--- config.mk ---
export PLATFORM = asap7
export DESIGN_NAME = force_release_ctrl
export DESIGN_NICKNAME = d
export VERILOG_FILES = /design/src/rtl/force_release_pkg.sv /design/src/rtl/force_release_chan.sv /design/src/rtl/force_release_ctrl.sv
export SDC_FILE = /design/constraint.sdc
export NUM_CORES = 1
export LEC_CHECK = 0
export ABC_AREA = 1
export BUFFER_PORTS_ARGS = -buffer_cell BUFx4_ASAP7_75t_R
export CAP_MARGIN = 5
export CORE_MARGIN = 2.5
export CORE_UTILIZATION = 51
export CORNER = WC
export CTS_BUF_LIST = BUFx8_ASAP7_75t_R
export DETAILED_ROUTE_END_ITERATION = 8
export PLACE_DENSITY = 0.8
export SLEW_MARGIN = 10
export SYNTH_ARGS = -nofsm -noshare
export SYNTH_HDL_FRONTEND = slang
export SYNTH_SLANG_ARGS = --single-unit
--- constraint.sdc ---
# times in ps, capacitances in fF
create_clock -name i_sclk -period 335 [get_ports i_sclk]
set_clock_uncertainty 15 [all_clocks]
set_input_delay 67 -clock i_sclk [delete_from_list [all_inputs] [get_ports i_sclk]]
set_output_delay 67 -clock i_sclk [all_outputs]
set_load 10 [all_outputs]
--- src/rtl/force_release_pkg.sv ---
`default_nettype none
// ============================================================================
// Module      : force_release_pkg
// Description : Shared types and constants for the force/release controller.
// Revision    : 1.0 - initial release
// ============================================================================
package force_release_pkg;

  // Per-channel controller state
  typedef enum logic [1:0] {
    FR_IDLE  = 2'd0,  // functional pass-through
    FR_HELD  = 2'd1,  // forced until an explicit release
    FR_TIMED = 2'd2   // forced for a counted number of cycles
  } fr_state_e;

  // A hold length of zero requests an indefinite force
  localparam int FR_HOLD_INDEF = 0;

endpackage : force_release_pkg
`default_nettype wire

--- src/rtl/force_release_chan.sv ---
`default_nettype none
// ============================================================================
// Module      : force_release_chan
// Description : One force/release channel: state machine, hold counter,
//               captured force value and the output mux.
// Revision    : 1.0 - initial release
// ============================================================================
module force_release_chan
  import force_release_pkg::*;
#(
  parameter int W        = 8,
  parameter int CNT_W    = 8,
  parameter int LIVE_VAL = 0
) (
  input  logic             i_sclk,
  input  logic             i_srst,
  input  logic [W-1:0]     i_func,
  input  logic [W-1:0]     i_force_val,
  input  logic             i_force,
  input  logic             i_release,
  input  logic [CNT_W-1:0] i_hold,
  output logic [W-1:0]     o_val,
  output logic             o_forced,
  output logic             o_expired
);

  fr_state_e        state;
  logic [CNT_W-1:0] cnt;
  logic [W-1:0]     cap;
  logic             expired;
  logic [W-1:0]     force_src;

  // Channel FSM: release has priority, then force (which also retriggers),
  // then the timed countdown that auto-releases when the count reaches one.
  always_ff @(posedge i_sclk or negedge i_srst) begin
    if (!i_srst) begin
      state   <= FR_IDLE;
      cnt     <= '0;
      cap     <= '0;
      expired <= 1'b0;
    end else begin
      expired <= 1'b0;
      if (i_release) begin
        // Captured value is intentionally kept; it is simply not selected.
        state <= FR_IDLE;
      end else if (i_force) begin
        cap <= i_force_val;
        cnt <= i_hold;
        if (i_hold == CNT_W'(FR_HOLD_INDEF)) begin
          state <= FR_HELD;
        end else begin
          state <= FR_TIMED;
        end
      end else if (state == FR_TIMED) begin
        // The count is never zero while timed; the <= guard keeps it from wrapping.
        if (cnt <= CNT_W'(1)) begin
          state   <= FR_IDLE;
          cnt     <= '0;
          expired <= 1'b1;
        end else begin
          cnt <= cnt - CNT_W'(1);
        end
      end
    end
  end

  // Output mux driven only by registered state, so force/release requests
  // never reach o_val combinationally.
  always_comb begin
    force_src = (LIVE_VAL != 0) ? i_force_val : cap;
    o_val     = (state != FR_IDLE) ? force_src : i_func;
  end

  assign o_forced  = (state != FR_IDLE);
  assign o_expired = expired;

endmodule : force_release_chan
`default_nettype wire

--- src/rtl/force_release_ctrl.sv ---
`default_nettype none
// ============================================================================
// Module      : force_release_ctrl
// Description : N independent W-bit force/release channels placed between
//               functional drivers and their loads.
// Revision    : 1.0 - initial release
// ============================================================================
module force_release_ctrl
  import force_release_pkg::*;
#(
  parameter int N        = 4,
  parameter int W        = 8,
  parameter int CNT_W    = 8,
  parameter int LIVE_VAL = 0
) (
  input  logic             i_sclk,
  input  logic             i_srst,
  input  logic [N*W-1:0]   i_func,
  input  logic [N*W-1:0]   i_force_val,
  input  logic [N-1:0]     i_force,
  input  logic [N-1:0]     i_release,
  input  logic [CNT_W-1:0] i_hold,
  output logic [N*W-1:0]   o_val,
  output logic [N-1:0]     o_forced,
  output logic [N-1:0]     o_expired,
  output logic             o_any_forced
);

  // One channel per lane; the shared hold length is sampled by whichever
  // channels see a force request in the same cycle.
  for (genvar k = 0; k < N; k++) begin : g_chan
    force_release_chan #(
      .W        (W),
      .CNT_W    (CNT_W),
      .LIVE_VAL (LIVE_VAL)
    ) u_chan (
      .i_sclk      (i_sclk),
      .i_srst      (i_srst),
      .i_func      (i_func[k*W +: W]),
      .i_force_val (i_force_val[k*W +: W]),
      .i_force     (i_force[k]),
      .i_release   (i_release[k]),
      .i_hold      (i_hold),
      .o_val       (o_val[k*W +: W]),
      .o_forced    (o_forced[k]),
      .o_expired   (o_expired[k])
    );
  end

  assign o_any_forced = |o_forced;

endmodule : force_release_ctrl
`default_nettype wire

Word level (Yosys, flattened, before mapping)

Cells that the tools add are included.

Flip-flop bits (word level): 76
Input port bits: 82
Output and inout port bits: 41
Logic and storage cells: 111

Add/sub/neg operators: 4
Order comparisons: 4
Equality and inequality tests: 4
Multiplexer cells: 49
Bitwise operators: 4
Reductions and logical operators: 30

Operators with widths:

| operator                                                                         | number |
|---|---|
| 8-bit 2-to-1 mux                                                                 | 16 |
| 2-bit 2-to-1 mux                                                                 | 17 |
| 8-bit by 1-bit less-or-equal comparator with 1-bit output, second input constant | 4 |
| 8-bit by 1-bit subtractor with 8-bit output, second input constant               | 4 |
| 2-bit AND reduction                                                              | 12 |
| 3-bit nonzero test                                                               | 8 |
| 1-bit 2-to-1 mux                                                                 | 16 |
| 2-bit nonzero test                                                               | 8 |
| 2-bit == test, second input constant                                             | 4 |
| 8-bit zero test                                                                  | 1 |
| 1-bit inverter                                                                   | 4 |
| 4-bit OR reduction                                                               | 1 |

Longest topological paths before layout

Gate-level depths: netlist of run 1.

Word-level depth: 5
Depth in mapped cells: 7
Gate-level depth less buffers: 7

Hierarchy

From an unflattened synthesis of run 1, not the netlist that was laid out.

Cells, all modules: 547
Area total of the unflattened synthesis: 73.512 sq um

By module, submodules not included:

| module             | times used | cells each | area an instance (sq um) | sequential area each (sq um) |
|---|---|---|---|---|
| force_release_chan | 4          | 136        | 18.269                   | 7.203 |
| force_release_ctrl | 1          | 3          | 0.437                    | 0.000 |

Worst setup path before layout of run 1

No wires, ideal clock.

Kind: flip-flop to output port
From: reg g_chan[1].u_chan.state[0]
To: out o_val[13]
Arrival time: 323.5 ps
Data required time: 253.0 ps
Setup slack: -70.5 ps
Stages on the path, launching flop included: 5
Buffers on the path: 1
Cell sequence: DFFASRHQNx1 -> AND2x2 -> BUFx2 -> NOR2x1 -> AO21x1

Longest elaborated chain between the ends: 2

Ends and longest elaborated chain:

| what                   | line                     | text |
|---|---|---|
| from (decl)            | force_release_chan.sv:27 | `fr_state_e state;` |
| from (signal assigned) | force_release_chan.sv:37 | `state <= FR_IDLE;` |
| from (signal assigned) | force_release_chan.sv:45 | `state <= FR_IDLE;` |
| from (signal assigned) | force_release_chan.sv:50 | `state <= FR_HELD;` |
| 2-bit nonzero test     | force_release_chan.sv:71 | `o_val = (state != FR_IDLE) ? force_src : i_func;` |
| 8-bit 2-to-1 mux       | force_release_chan.sv:71 |  |
| to (decl)              | force_release_ctrl.sv:23 | `output logic [N*W-1:0] o_val,` |

Every way passes these cells.

Worst setup path in the final report of run 1

From: reg g_chan[0].u_chan.state[1]
To: out o_val[4]

Longest elaborated chain between the ends: 2

Ends and longest elaborated chain:

| what                   | line |
|---|---|
| from (decl)            | force_release_chan.sv:27 |
| from (signal assigned) | force_release_chan.sv:37 |
| from (signal assigned) | force_release_chan.sv:45 |
| from (signal assigned) | force_release_chan.sv:50 |
| 2-bit nonzero test     | force_release_chan.sv:71 |
| 8-bit 2-to-1 mux       | force_release_chan.sv:71 |

Every way passes these cells.

==> results.json, run 1 <==
{
  "power_density_nw_per_um2": 7010,
  "wl_m3_um": 825,
  "synth_seq_cells": 76,
  "ff2ff_path_depth": 8,
  "rsz0062_at_grt": "true",
  "worstMarginPinSlew_ps": 128,
  "status": "finished with violations",
  "ant_nets": 0,
  "cts.clk_slew.worst_paths_ps": 23,
  "firstDrtPassIters": 4,
  "clockBufferDepth": 2,
  "setup_viol": 64,
  "synth_top_area_share_pct": 41.4,
  "slew_headroom_pct": 60.0,
  "syn_area_per_cell_um2": 0.136,
  "cts_num_sinks": 76,
  "synth.area.top_cells": "DFFASRHQNx1 41%, NOR2x1 12%, AO21x1 9.1%",
  "min_path_type": "primary input to asynchronous set/reset pin",
  "total_power_uw": 728,
  "slowest_delay_ps": 93,
  "cpMostUsedCell": "BUFx6f",
  "wl_m2_um": 621,
  "synth_area_um2": 69.5,
  "m2_usage_pct": 16.0,
  "drt-initial-drc-count": 114,
  "busiest_layer": "M2",
  "vias_per_cell": 6.20,
  "wl_m4_um": 172,
  "ys_async_sr_fraction_pct": 100,
  "yosysTopAreaCell": "DFFASRHQNx1",
  "worstPathCellList": "AND2x4, BUFx6f, NOR2x2, AO21x2, BUFx6f",
  "grt_overflow": 0,
  "path_class": "register to output pin",
  "hpwl_mm": 1.40,
  "required_ps": 253,
  "yosysWarningCount": 1,
  "grtUsagem3_pct": 14.6,
  "numCtsBuffers": 9,
  "numPortBuffers": 122,
  "vdd_ir_drop_max_mv": 3.10,
  "setup_tns_ps": -3355,
  "use_m4_pct": 2.35,
  "cp_slowest_cell": "DFFASRHQNx1",
  "max_cap_viol_count": 0,
  "grt_pass1_vias": 5473,
  "synth_seq_area_share_pct": 41.4,
  "die_area_um2": 278,
  "core-area_um2": 132,
  "grt_usage_pct": 7.49,
  "violations": "setup timing",
  "crit_arrival_ps": 342,
  "ios": 123,
  "finalHoldViolCount": 0,
  "root_buffer": "BUFx8",
  "gp_congestion": 0.554,
  "synth-main-ff-cell": "DFFASRHQNx1",
  "synth_cell_type_count": 31,
  "slew_viol_final": 0,
  "start_kind": "register",
  "die_h_um": 16.7,
  "drive_gt1_share_pct": 47.2,
  "finalCritPeriodShare_pct": 127,
  "antenna_cells": 0,
  "p_leak_uw": 1.15,
  "clock_latency_ps": 76,
  "reg2reg_from": "g_chan[0].u_chan.state[1]",
  "maxClockFrequency_mhz": 2360,
  "crit_path_end_kind": "output pin",
  "cp_max_fo": 7,
  "wl_mm": 1.73,
  "reg2reg_slack_ps": -26,
  "cts_max_level": 3,
  "dp_slack_ps": -29.2,
  "route.vias.total": 5658,
  "cts_tree": "done",
  "final_util_pct": 79.0,
  "drc_errors": 0,
  "start_util_pct": 52.8,
  "grt_pass1_wl_mm": 2.69,
  "area_growth_pct": 49.5,
  "fin_ws_ps": -89.3,
  "die_width_um": 16.7,
  "row_count": 42,
  "fin_nets": 907,
  "fin_crit_ps": 424,
  "reg2reg_to": "g_chan[0].u_chan.cnt[3]",
  "synthesis.instances": 513,
  "wl_per_cell_um": 1.89,
  "grt_max_degree": 37
}
==> report_power, final <==
group / internal [uW] / leakage (uW) / switching, uW / total [uW]
Combinational: 164 / 0.934 / 168 / 333
Sequential: 208 / 0.179 / 27.5 / 236
Clock: 88.9 / 0.0384 / 70.8 / 160
Total: 461 / 1.15 / 266 / 728
==> flip-flops by register name (all words and copies together), names as in the netlist <==
register and count:
g_chan.u_chan.o_expired 4, g_chan.u_chan.cap 32, g_chan.u_chan.state 8, g_chan.u_chan.cnt 32
==> cell type report <==
class                      count  area (um^2)
sequential                    76         28.8
clock inverter                 4        0.204
tap                           84         2.45
fill                         596         27.7
timing repair buffer         248         25.8
clock buffer                  11         1.92
multi-input combinational    368         39.0
inverter                      46         2.39
tie                           76         3.32
==> cell families (layout without fill, tap and decap cells) <==
logic type	after synthesis	after routing	share of synthesized area, %
AND/OR/NAND/NOR	204	204	26.6
AO/OA/AOI/OAI	151	151	23.1
flip-flops	76	76	41.4
buffers and inverters	68	309	5.83
XOR/XNOR	13	13	3.00
other	1	76	0.0629
==> cell usage after synthesis (9+ instances only) <==
master / instances
AND2x2: 29
AO21x1: 72
AOI21x1: 33
AOI22x1: 14
BUFx2: 16
DFFASRHQNx1: 76
INVx1: 40
NAND2x1: 56
NOR2x1: 95
OAI21x1: 13
OAI22x1: 9
==> worst max path at each step <==
stage                                    endpoint  depth (start not counted)                 startpoint  slack [ps]
after floorplan           g_chan[1].u_chan.cnt[6]                          6    g_chan[1].u_chan.cnt[4]         -28
after global placement                  o_val[15]                          5  g_chan[1].u_chan.state[1]         -22
after detailed placement                o_val[15]                          5  g_chan[1].u_chan.state[1]         -29
after CTS                                o_val[7]                          5  g_chan[0].u_chan.state[0]         -88
after global routing                    o_val[11]                          5  g_chan[1].u_chan.state[0]        -100
final                                    o_val[4]                          5  g_chan[0].u_chan.state[1]         -89
==> repair_timing <==
action / in CTS / in global routing
hold endpoints to repair: 17 / 0
endpoints found under the setup margin: 65 / 72
hold buffers: 1 / 0
setup buffers: 14 / 15
resized for setup: 101 / 39
pin swaps: 11 / 24
gates cloned: 1 / 0
==> stage by stage <==
| step | std cells | cell area, um^2 | hold slack [ps] |
|---|---|---|---|
| global route | 913 | 104 | 4.60 |
| finish | 913 | 104 | 7.89 |
| CTS | 903 | 102 | 6.54 |
| detailed placement | 872 | 95.7 | 66.1 |
| global placement | 872 | 95.7 | 65.4 |
| floorplan | 588 | 74.4 | 23.8 |
==> critical path, delay by kind of cell, from the launching register on <==
family / cells / cell delay, ps
buf+inv: 2 / 70
flops: 1 / 93
simple gates: 2 / 59
compound gates: 1 / 43
==> layer usage <==
layer | vias to the layer above | part of all wire (%)
M1 | 2214 | -
M2 | 3009 | 36
M3 | 346 | 48
M4 | 89 | 10
M5 | 0 | 6.3
M6 | 0 | 0
M7 | - | 0
==> cell usage in the layout (no fill, tap or decap), types with 4 or more instances in the layout <==
master | synthesis | final
XNOR2x2 | 8 | 8
INVx3 | 1 | 4
AO21x2 | 2 | 34
BUFx6f | 0 | 62
AOI22x1 | 14 | 14
AND2x4 | 0 | 11
OAI22x1 | 9 | 9
OA21x2 | 8 | 8
AOI21x1 | 33 | 33
NAND2x1 | 56 | 48
AO21x1 | 72 | 40
TIEHIx1 | 1 | 76
XOR2x2 | 5 | 5
INVx2 | 3 | 10
BUFx8 | 0 | 11
NAND2x2 | 1 | 9
DFFASRHQNx1 | 76 | 76
AND3x1 | 5 | 5
NOR2x2 | 3 | 17
OR2x2 | 4 | 4
BUFx3 | 5 | 22
AND2x2 | 29 | 18
OAI21x1 | 13 | 13
BUFx4 | 0 | 85
NOR2x1 | 95 | 81
INVx1 | 40 | 33
BUFx2 | 16 | 76
No activity file was read; power rests on OpenSTA's default activity.
==> run 2, diff against run 1 <==
--- a/config.mk
+++ b/config.mk
@@ -8,7 +8,6 @@
 export ABC_AREA = 1
 export BUFFER_PORTS_ARGS = -buffer_cell BUFx4_ASAP7_75t_R
 export CAP_MARGIN = 5
-export CORE_MARGIN = 2.5
 export CORE_UTILIZATION = 51
 export CORNER = WC
 export CTS_BUF_LIST = BUFx8_ASAP7_75t_R
==> run 2 against run 1 <==
The run still ends with setup timing unresolved; wire length shrank 8.6%; sequential power about the same; utilization up 1.1 points; critical endpoint is now o_val[20]; largest cell class unchanged; highest routed layer unchanged.
==> results.json, run 2 (synthesized netlist as in run 1, its figures left out) <==
{
  "critPathTopFamily": "flip-flops",
  "slew_viol_final": 0,
  "fin_nets": 913,
  "wl_per_cell_um": 1.72,
  "cts_tree": "done",
  "start_util_pct": 52.8,
  "grt_max_degree": 33,
  "layout_common_cells": "85 x BUFx4, 77 x BUFx2, 76 x DFFASRHQNx1, 76 x TIEHIx1, 74 x NOR2x1",
  "crit_path_end_kind": "output pin",
  "cts_num_sinks": 76,
  "worstMarginPinSlew_ps": 129,
  "path_buf_inv": 2,
  "cp_slowest_cell": "DFFASRHQNx1",
  "numPortBuffers": 122,
  "hold_ws_ps": 16.9,
  "p_int_uw": 463,
  "dp_slack_ps": -26.0,
  "start_kind": "register",
  "maxClockFrequency_mhz": 2350,
  "p_clk_share_pct": 22.1,
  "grt_pass1_wl_mm": 2.54,
  "combPwrFrac_pct": 46.1,
  "total_power_uw": 743,
  "drc_errors": 0,
  "wl_mm": 1.58,
  "vias_per_cell": 6.19,
  "firstDrtPassIters": 4,
  "die_h_um": 13.7,
  "switching_power_uw": 279,
  "vdd_ir_drop_max_mv": 3.37,
  "required_ps": 253,
  "clock_latency_ps": 76,
  "ant_nets": 0,
  "gp_congestion": 0.549,
  "final_common_cell": "BUFx4",
  "root_buffer": "BUFx8",
  "min_path_type": "primary input to register",
  "post-route-cell-area_um2": 105,
  "core-area_um2": 132,
  "cp_max_fo": 5,
  "rsz0062_at_grt": "true",
  "max_cap_viol_count": 0,
  "grt_overflow": 0,
  "path_class": "register to output pin",
  "row_count": 42,
  "wl_m2_um": 537,
  "grt_usage_pct": 10.5,
  "cpMostUsedCell": "BUFx6f",
  "slew_headroom_pct": 59.7,
  "drt-initial-drc-count": 151,
  "power_frac_seq_pct": 31.8,
  "wl_m3_um": 810,
  "worstPathCellList": "AND2x4, BUFx6f, NOR2x2, AO21x2, BUFx6f",
  "hpwl_mm": 1.19,
  "die_width_um": 13.7,
  "fin_ws_ps": -90.8,
  "slowest_delay_ps": 93,
  "grt_pass1_vias": 5621,
  "fin_crit_ps": 426,
  "setup_viol": 64,
  "cts.clk_slew.worst_paths_ps": 24,
  "wl_m4_um": 158,
  "finalHoldViolCount": 0,
  "ios": 123,
  "top_regs": "g_chan.u_chan.cap x32, g_chan.u_chan.cnt x32, g_chan.u_chan.state x8",
  "numCtsBuffers": 9,
  "placed_cell_area_um2": 96.3,
  "finalCritPeriodShare_pct": 127,
  "area_growth_pct": 51.5,
  "drive_gt1_share_pct": 48.9,
  "crit_arrival_ps": 344,
  "clockBufferDepth": 2,
  "status": "finished with violations",
  "route.vias.total": 5699,
  "p_leak_uw": 1.18,
  "violations": "setup timing",
  "cts_max_level": 3,
  "antenna_cells": 0,
  "sw_frac_of_total_pct": 37.5,
  "setup_tns_ps": -3419,
  "die_area_um2": 187,
  "power_density_nw_per_um2": 7050
}
-- run 2: final cells by class --
type / instances / area [um^2]
well taps: 84 / 2.45
multi-input cells: 368 / 39.7
flip-flops and latches: 76 / 28.8
fillers: 574 / 26.3
clock inverters: 6 / 0.467
tie cells: 76 / 3.32
clock buffers: 10 / 1.75
inverters: 46 / 2.39
repair buffers: 254 / 26.5
-- run 2: power groups by stage --
| stage | combinational, uW | clock (uW) | sequential, uW |
|---|---|---|---|
| 4_1_cts | 323 | 165 | 235 |
| 6_report | 343 | 164 | 236 |
| 2_1_floorplan | 203 | 0 | 242 |
| 5_1_grt | 356 | 173 | 238 |
| 3_5_place_dp | 301 | 0 | 238 |
| 3_3_place_gp | 296 | 0 | 238 |
-- run 2: timing repair --
item                       4_1_cts  5_1_grt
gates resized for setup        106       43
hold buffers                     1        0
setup endpoints to repair       66       71
hold endpoints to repair        14        0
setup buffers                   14       22
pin swaps                       15       39
gates cloned                     2        0
-- run 2: through the flow --
step                cells  utilization [%]
finish                920             80.0
global route          920             80.0
CTS                   904             77.8
detailed placement    874             73.2
global placement      874             73.2
floorplan             588                -
-- run 2: final timing paths --
path / from / end / slack (ps) / depth (start not counted)
worst min-delay path: i_force_val[26] / g_chan[3].u_chan.cap[2] / 17 / 2
min in group asynchronous: i_srst / g_chan[1].u_chan.cnt[5] / 19 / 2
max in group asynchronous: i_srst / g_chan[2].u_chan.cnt[3] / 181 / 3
worst max register to register: g_chan[3].u_chan.state[1] / g_chan[3].u_chan.cnt[3] / -37 / 8
worst max-delay path: g_chan[2].u_chan.state[1] / o_val[20] / -91 / 5
worst min register to register: g_chan[3].u_chan.cnt[7] / g_chan[3].u_chan.cnt[7] / 68 / 1
-- run 2: metal layers --
metal / part of all wire, % / track usage, %
M7: 0 / 0
M5: 4.7 / 4.02
M4: 10 / 2.31
M3: 51 / 22.0
M6: 0 / 0
M2: 34 / 23.1
==> run 3, diff against run 2 <==
--- a/config.mk
+++ b/config.mk
@@ -8,9 +8,11 @@
 export ABC_AREA = 1
 export BUFFER_PORTS_ARGS = -buffer_cell BUFx4_ASAP7_75t_R
 export CAP_MARGIN = 5
+export CORE_ASPECT_RATIO = 1.4
 export CORE_UTILIZATION = 51
 export CORNER = WC
 export CTS_BUF_LIST = BUFx8_ASAP7_75t_R
+export CTS_CLUSTER_DIAMETER = 10
 export DETAILED_ROUTE_END_ITERATION = 8
 export PLACE_DENSITY = 0.8
 export SLEW_MARGIN = 10
==> run 3 against run 2 <==
The run still ends with setup timing unresolved; combinational power about the same; utilization up 0.21 points; cell count up 2.4%; die area up 0.35%; clock-buffer cell count up 1; sequential cell count unchanged; fmax down 3.5%; final area up 1.0%; worst setup slack worse by 15 ps; sequential power about the same; non-clock buffer count up 5; first-iteration DRC count down 40%; highest routed layer unchanged.
==> results.json, run 3 (synthesized netlist as in run 1, its figures left out) <==
{
  "status": "finished with violations",
  "violations": "setup timing",
  "hpwl_mm": 1.23,
  "die_h_um": 15.8,
  "rsz0062_at_grt": "true",
  "drive_gt1_share_pct": 49.6,
  "placedCellCount": 890,
  "worstMarginPinSlew_ps": 130,
  "dp_slack_ps": -33.2,
  "cp_slowest_cell": "DFFASRHQNx1",
  "cts_max_level": 3,
  "power_density_nw_per_um2": 7030,
  "route.vias.total": 5733,
  "grt_overflow": 0,
  "path_class": "register to output pin",
  "wl_mm": 1.62,
  "cts_tree": "done",
  "finalHoldViolCount": 0,
  "crit_path_end_kind": "output pin",
  "cpMostUsedCell": "BUFx6f",
  "wl_per_cell_um": 1.72,
  "drt-initial-drc-count": 90,
  "hold_ws_ps": 13.3,
  "vdd_ir_drop_max_mv": 3.57,
  "die_area_um2": 188,
  "max_cap_viol_count": 0,
  "layout_common_cells": "86 x BUFx4, 81 x BUFx2, 76 x DFFASRHQNx1, 76 x TIEHIx1, 73 x NOR2x1",
  "start_kind": "register",
  "min_path_type": "primary input to asynchronous set/reset pin",
  "worstPathCellList": "AND2x6, BUFx6f, NOR2x1, AO21x2, BUFx6f",
  "grt_usage_pct": 10.7,
  "die_width_um": 11.9,
  "clock_latency_ps": 76,
  "ios": 123,
  "ant_nets": 0,
  "grt_pass1_wl_mm": 2.61,
  "setup_viol": 63,
  "clockBufferDepth": 2,
  "cp_max_fo": 6,
  "slowest_delay_ps": 106,
  "crit_arrival_ps": 359,
  "row_count": 50,
  "drc_errors": 0,
  "core-area_um2": 133,
  "maxClockFrequency_mhz": 2270,
  "start_util_pct": 52.4,
  "layoutNonFillerInstCount": 942,
  "required_ps": 253,
  "antenna_cells": 0,
  "fin_ws_ps": -106,
  "numPortBuffers": 122,
  "fin_nets": 919,
  "grt_pass1_vias": 5750,
  "fin_crit_ps": 441,
  "grt_max_degree": 31,
  "cts_num_sinks": 76,
  "firstDrtPassIters": 4,
  "gp_congestion": 0.534,
  "area_growth_pct": 53.1,
  "p_leak_uw": 1.19,
  "finalCritPeriodShare_pct": 132,
  "slew_viol_final": 0,
  "numCtsBuffers": 9,
  "cts.clk_slew.worst_paths_ps": 25,
  "vias_per_cell": 6.09,
  "root_buffer": "BUFx8",
  "final_common_cell": "BUFx4",
  "slew_headroom_pct": 59.5,
  "top_regs": "g_chan.u_chan.cap x32, g_chan.u_chan.cnt x32, g_chan.u_chan.state x8"
}
==> run 3: final timing paths <==
path | endpoint | startpoint | cells after the start | slack, ps
setup reg to reg | g_chan[1].u_chan.cnt[6] | g_chan[1].u_chan.state[1] | 8 | -40
setup / recovery | o_val[8] | g_chan[1].u_chan.state[0] | 5 | -106
min in group i_sclk | g_chan[3].u_chan.cap[4] | i_force_val[28] | 2 | 16
max in group asynchronous | g_chan[3].u_chan.cap[6] | i_srst | 3 | 182
hold reg to reg | g_chan[3].u_chan.cnt[5] | g_chan[3].u_chan.cnt[5] | 1 | 65
hold / removal | g_chan[1].u_chan.cnt[7] | i_srst | 2 | 13
==> run 3: metrics by stage <==
step | util (%) | instance area (um^2) | setup TNS [ps] | total power [uW]
final | 80.2 | 106 | -3498 | 749
after global routing | 80.2 | 106 | -4137 | 770
after CTS | 77.9 | 103 | -3445 | 728
after detailed placement | 72.8 | 96.6 | -1060 | 540
after global placement | 72.8 | 96.6 | -823 | 535
after floorplan | - | 74.4 | -420 | 445
==> run 3: timing repair <==
item / 4_1_cts / 5_1_grt
endpoints found under the hold margin: 27 / 0
gates resized for setup: 116 / 49
gates cloned: 2 / 0
setup endpoints to repair: 69 / 70
setup buffers: 22 / 21
hold buffers: 1 / 0
pin swaps: 27 / 38
==> run 3: metal layers <==
metal  vias up  track usage, %  wire [um]
M3         327            24.4        890
M5           0            4.34         98
M4          88            2.44        136
M2        3078            20.8        492
M1        2240               -          -
M6           0               0          0
M7           -               0          0
==> run 3: critical path, delay by kind of cell (launching register included) <==
kind                   cells  cell delay (ps)
DFF                        1              106
buffers and inverters      2               64
AOI/OAI and AO/OA          1               42
and+or+nand+nor            2               68
==> run 3: power by group <==
group          switching [uW]  internal, uW
sequential               27.9           208
combinational             173           172
clock                    76.1          90.6
total                     277           470
==> run 3: final cells by class <==
| cell class | count | area, um^2 |
|---|---|---|
| Sequential cell | 76 | 28.8 |
| Clock inverter | 5 | 0.321 |
| Timing Repair Buffer | 259 | 26.8 |
| Tap cell | 100 | 2.92 |
| Tie cell | 76 | 3.32 |
| Multi-Input combinational cell | 369 | 39.9 |
| Clock buffer | 11 | 1.92 |
| Fill cell | 609 | 26.2 |
| Inverter | 46 | 2.49 |
